[config.mk]
export PLATFORM = asap7
export DESIGN_NAME = qm_mem_arbiter
export DESIGN_NICKNAME = d
export VERILOG_FILES = /design/src/rtl/qm_mem_arbiter.sv
export SDC_FILE = /design/constraint.sdc
export NUM_CORES = 1
export LEC_CHECK = 0
export BUFFER_PORTS_ARGS = -buffer_cell BUFx2_ASAP7_75t_R
export CAP_MARGIN = 20
export CORE_MARGIN = 1.5
export CORE_UTILIZATION = 46
export CORNER = TC
export CTS_CLUSTER_DIAMETER = 50
export DETAILED_ROUTE_END_ITERATION = 6
export GPL_TIMING_DRIVEN = 0
export PLACE_DENSITY = 0.94
export SLEW_MARGIN = 10
export SYNTH_ARGS = -nofsm -noshare
export SYNTH_HDL_FRONTEND = slang
export SYNTH_SLANG_ARGS = --single-unit
[constraint.sdc]
# times in ps, capacitances in fF
create_clock -name clk -period 280 [get_ports clk]
set_input_delay 0 -clock clk [delete_from_list [all_inputs] [get_ports clk]]
set_output_delay 0 -clock clk [all_outputs]
set_load 2 [all_outputs]
[src/rtl/qm_mem_arbiter.sv]
// Round-robin arbiter giving icache (port 0) and dcache (port 1) refills one burst at a time on the RAM read port.
// Optional read watchdog: define QM_MEM_ARB_TIMEOUT_EN.
module qm_mem_arbiter #(
  parameter int TIMEOUT_CYCLES = 1024
) (
  input  logic        clk,
  input  logic        reset,
  input  logic        req0,
  input  logic        req1,
  input  logic [29:0] addr0,
  input  logic [29:0] addr1,
  input  logic [5:0]  bl0,
  input  logic [5:0]  bl1,
  output logic [31:0] rd_data,
  output logic        rd_valid0,
  output logic        rd_valid1,
  output logic        done0,
  output logic        done1,
  output logic        err0,
  output logic        err1,
  output logic        mem_cmd_clk,
  output logic        mem_rd_clk,
  output logic        mem_cmd_en,
  output logic [2:0]  mem_cmd_instr,
  output logic [5:0]  mem_cmd_bl,
  output logic [29:0] mem_cmd_addr,
  input  logic        mem_cmd_full,
  output logic        mem_rd_en,
  input  logic [31:0] mem_rd_data,
  input  logic        mem_rd_empty,
  input  logic [6:0]  mem_rd_count,
  input  logic        mem_rd_full
);

  typedef enum logic [1:0] {IDLE, CMD, READ, DONE} state_t;

  state_t      r_state, w_next;
  logic        r_grant, r_last;
  logic [5:0]  r_cnt;
  logic        w_sel, w_word, w_last_word, w_tmo;
  logic        w_unused;

  assign mem_cmd_clk = clk;
  assign mem_rd_clk  = clk;
  assign w_unused    = ^{mem_rd_count, mem_rd_full, TIMEOUT_CYCLES[0]};

  // On a tie the port that did not win last time gets the grant.
  assign w_sel       = (req0 && req1) ? ~r_last : req1;
  assign w_word      = (r_state == READ) && !mem_rd_empty;
  assign w_last_word = w_word && (r_cnt == mem_cmd_bl);

`ifdef QM_MEM_ARB_TIMEOUT_EN
  logic [31:0] r_wd;
  assign w_tmo = (r_state == READ) && !w_word && (r_wd == 32'(TIMEOUT_CYCLES - 1));

  always_ff @(posedge clk) begin
    if (reset)                 r_wd <= '0;
    else if (r_state != READ)  r_wd <= '0;
    else if (w_word)           r_wd <= '0;
    else                       r_wd <= r_wd + 32'd1;
  end
`else
  assign w_tmo = 1'b0;
`endif

  always_comb begin
    w_next = r_state;
    case (r_state)
      IDLE:    if (req0 || req1)      w_next = CMD;
      CMD:     if (!mem_cmd_full)     w_next = READ;
      READ:    if (w_last_word)       w_next = DONE;
               else if (w_tmo)        w_next = IDLE;
      DONE:                           w_next = IDLE;
      default:                        w_next = IDLE;
    endcase
  end

  always_comb begin
    mem_rd_en = w_word;
    rd_data   = mem_rd_data;
    rd_valid0 = w_word && !r_grant;
    rd_valid1 = w_word &&  r_grant;
    done0     = (r_state == DONE) && !r_grant;
    done1     = (r_state == DONE) &&  r_grant;
    err0      = w_tmo && !r_grant;
    err1      = w_tmo &&  r_grant;
  end

  always_ff @(posedge clk) begin
    if (reset) begin
      r_state       <= IDLE;
      r_grant       <= 1'b0;
      r_last        <= 1'b1;
      r_cnt         <= '0;
      mem_cmd_en    <= 1'b0;
      mem_cmd_instr <= '0;
      mem_cmd_bl    <= '0;
      mem_cmd_addr  <= '0;
    end else begin
      r_state    <= w_next;
      mem_cmd_en <= (r_state == CMD) && !mem_cmd_full;
      case (r_state)
        IDLE: if (req0 || req1) begin
          r_grant       <= w_sel;
          r_last        <= w_sel;
          mem_cmd_addr  <= w_sel ? addr1 : addr0;
          mem_cmd_bl    <= w_sel ? bl1 : bl0;
          mem_cmd_instr <= 3'b001;
        end
        CMD:  if (!mem_cmd_full) r_cnt <= '0;
        READ: if (w_word) r_cnt <= r_cnt + 6'd1;
        default: ;
      endcase
    end
  end

endmodule
==> run summary <==
Outcome - completed
Arrival time at the worst endpoint - 269 ps
Top library cells by usage in the layout, fill and taps aside - BUFx2 (335), OA211x2 (73), DFFHQNx1 (47), AO21x1 (44), INVx1 (43)
Leakage - 59.14 nW
Part of the Yosys area used for sequential elements - 33.43%
Final setup margin - 10.57 ps
Worst Path Required - 280 ps
Slack of the worst reg-to-reg path - 26 ps
Total of buffers placed on input and output ports - 154
Register clock-pin slew on the reported worst setup and hold paths - 44 ps
Most common library cell in the layout ignoring fill and taps - BUFx2
I/O pin total - 199
Hold path endpoint - mem_cmd_instr[0]$_SDFFE_PP0P_
Post-detailed-route DRC marker count - 0
Routed length per placed instance - 2.056 um
Largest fanout of any net on the critical path - 7
Worst path bufs/invs - 2
Rel. slew slack - 68.48%
Delay-heaviest family, CP - flip-flops
Netlist area before placement - 41.87 um2
Vias/cell - 6.394
Internal power component - 0.4820 mW
Slowest stage delay, CP - 82 ps
Core box area - 87.25 um2
Slowest cell on crit path - DFFHQNx1
Number of filler cells placed in the layout - 428
Total via count after detailed routing - 4,572
Grt ovf - 0
Cells traversed along the worst timing path - OR3x2 > INVx3 > AND2x2 > BUFx2
Instance count of the mapped netlist - 354
Worst hold margin - 7.634 ps
Endpoint type of the worst setup path - output port
Post-route clock skew - 6.309 ps
Initial core utilization - 47.99%
Count of final max-slew check failures - 0
Count of final setup violators - 0
Overall Global Routing Usage - 11.16%
Highest achievable clock rate - 3712 MHz
Vias in the first global route - 4,474
Startpoint kind of the worst setup timing path - register
GP Congestion - 0.5484
Share of layout cells above drive strength 1 - 70.02%
Area growth syn-to-layout - 56.82%
Die width - 12.54 um
Number of optimization iterations in the first detailed-route pass - 4
Switching share of power - 31.34%
Number of warning messages in the yosys log - 1
Number of max-capacitance violations reported - 0
Die Ht - 12.54 um
Area occupied by multi-input gates - 20.18 um2
Max VDD drop - 3.360 mV
Worst-margin pin slew - 100.9 ps
Final net count - 764
WS Path Type - register to output port
Iteration-0 DRC Markers - 62
Fin. Hold Viols - 0
Worst Reg2Reg Path Length in Cells - 5
Post-Route Setup TNS - 0 ps
Power per Cell Area - 10,690 nW/um2
Total wire length - 1470 um
Pin count of the biggest net entering global routing - 16
Clock latency on the worst-skew pair - 74 ps
Clk network pwr share - 26.2%
HPWL reported at the end of detailed placement - 1008 um
Number of placement rows - 34
Unique masters post-synth - 26
Worst Hold Depth - 4
Combinational share of power - 37.4%
Area taken by flip-flops and latches - 14.01 um2
Switching power - 0.2201 mW
Mean post-synth cell area - 0.1183 um2
Reg2reg start - r_state[1]$_SDFFE_PP0P_
Critical register-to-register path endpoint - r_cnt[1]$_SDFFE_PP0P_
Final critical-path required period - 269.4 ps
Startpoint of the lowest-slack hold path - req1
First-pass GRT wire length - 2298 um
Sequential fraction of design power - 36.3%
CTS tree - built
Number of flip-flops and latches in the synthesized netlist - 48
Antenna-violating nets left - 0
Post-placement setup slack - 35.62 ps
Tcrit/Tclk final - 96.23%
Worst hold path class - primary input to register
Overall die area - 157.3 um2
Number of diodes added for antenna fixing - 0
==> power groups by stage <==
stage / sequential, mW / combinational (mW) / clock [mW]
floorplan: 0.262 / 0.154 / 0.0145
global placement: 0.264 / 0.217 / 0.0236
detailed placement: 0.264 / 0.220 / 0.0236
CTS: 0.255 / 0.256 / 0.184
global route: 0.256 / 0.274 / 0.193
finish: 0.255 / 0.263 / 0.184
==> timing repair <==
item	CTS	global route
gates resized for setup	1	0
endpoints found under the hold margin	48	3
setup endpoints to repair	1	1
setup buffers	0	2
hold buffers	120	2
==> worst register-to-register path: cells and delay by family, from the launching register on <==
| kind | cells | stage delay (ps) |
|---|---|---|
| buffers and inverters | 1 | 22 |
| xor gates and xnor gates | 1 | 39 |
| and+or+nand+nor | 2 | 67 |
| DFF | 1 | 83 |
| AOI/OAI and AO/OA | 1 | 35 |
==> Yosys cell counts <==
master    instances  area (um2)
DFFHQNx1         48       14.00
OR3x1             3      0.2624
AND2x2            4      0.3499
AND4x1            2      0.2041
NOR2x1            3      0.2624
OAI22x1           1      0.1458
INVx3             2      0.1458
XOR2x2            2      0.3208
OA21x2            4      0.4082
AND3x2            1      0.1021
NAND2x1          39       3.412
BUFx3             2      0.1750
BUFx6f           12       1.750
XNOR2x2           6      0.9623
BUFx2            50       3.645
TIELOx1           1     0.04374
OR4x1             1      0.1021
AND2x4            2      0.2916
OR2x2             1     0.08748
AND3x1            4      0.3499
OA211x2          73       8.515
OR3x2             2      0.2041
OAI21x1           3      0.3499
INVx1            43       1.881
AO21x1           44       3.849
INVx2             1     0.05832
==> flip-flops by register name, indices dropped and copies added (netlist names) <==
signal         count
r_last             1
r_cnt              6
mem_cmd_en         1
r_state            2
mem_cmd_addr      30
mem_cmd_instr      1
r_grant            1
mem_cmd_bl         6
==> layout make-up <==
class                           instances  share of cell area [%]
Timing Repair Buffer                  276                   30.68
Buffer                                 64                   8.481
Tap cell                               68                   3.020
Tie cell                                4                  0.2664
Clock buffer                           13                   2.198
Sequential cell                        48                   21.34
Multi-Input combinational cell        195                   30.73
Inverter                               46                   3.175
Clock inverter                          1                  0.1110
==> stage by stage <==
step                cell area, um2  power (mW)  utilization (%)  std cells
floorplan                    42.01      0.4303                -        357
global placement             55.21      0.5043            63.29        579
detailed placement           55.21      0.5077            63.29        579
CTS                          65.35      0.6954            74.90        711
global route                 65.67      0.7232            75.27        715
finish                       65.67      0.7021            75.27        715
==> layer usage <==
| layer | up-vias | GRT usage [%] | routed length (um) |
|---|---|---|---|
| M3 | 435 | 22.37 | 692 |
| M6 | 0 | 0 | 0 |
| M1 | 1745 | - | - |
| M5 | 0 | 5.450 | 109 |
| M7 | - | 0 | 0 |
| M2 | 2281 | 21.44 | 472 |
| M4 | 111 | 5.305 | 196 |
==> kinds of logic (layout without fill, tap and decap cells) <==
kind of cell | count (synthesis) | count (layout) | synth area share (%)
and+or+nand+nor | 62 | 62 | 13.44
buffers and inverters | 110 | 400 | 18.28
DFF | 48 | 48 | 33.43
other | 1 | 4 | 0.1045
xor gates and xnor gates | 8 | 8 | 3.064
AOI/OAI and AO/OA | 125 | 125 | 31.69
==> how the worst max path moves through the flow <==
stage                            startpoint                            end  cells past startpoint
finish              r_state[1]$_SDFFE_PP0P_                      rd_valid0                      4
floorplan           r_state[0]$_SDFFE_PP0P_          r_cnt[1]$_SDFFE_PP0P_                      5
CTS                 r_state[0]$_SDFFE_PP0P_                      rd_valid0                      5
detailed placement  r_state[1]$_SDFFE_PP0P_  mem_cmd_addr[10]$_SDFFE_PP0P_                      5
global route        r_state[1]$_SDFFE_PP0P_                      rd_valid0                      4
global placement    r_state[1]$_SDFFE_PP0P_     mem_cmd_bl[0]$_SDFFE_PP0P_                      5
(Power assumes the default switching activity.)
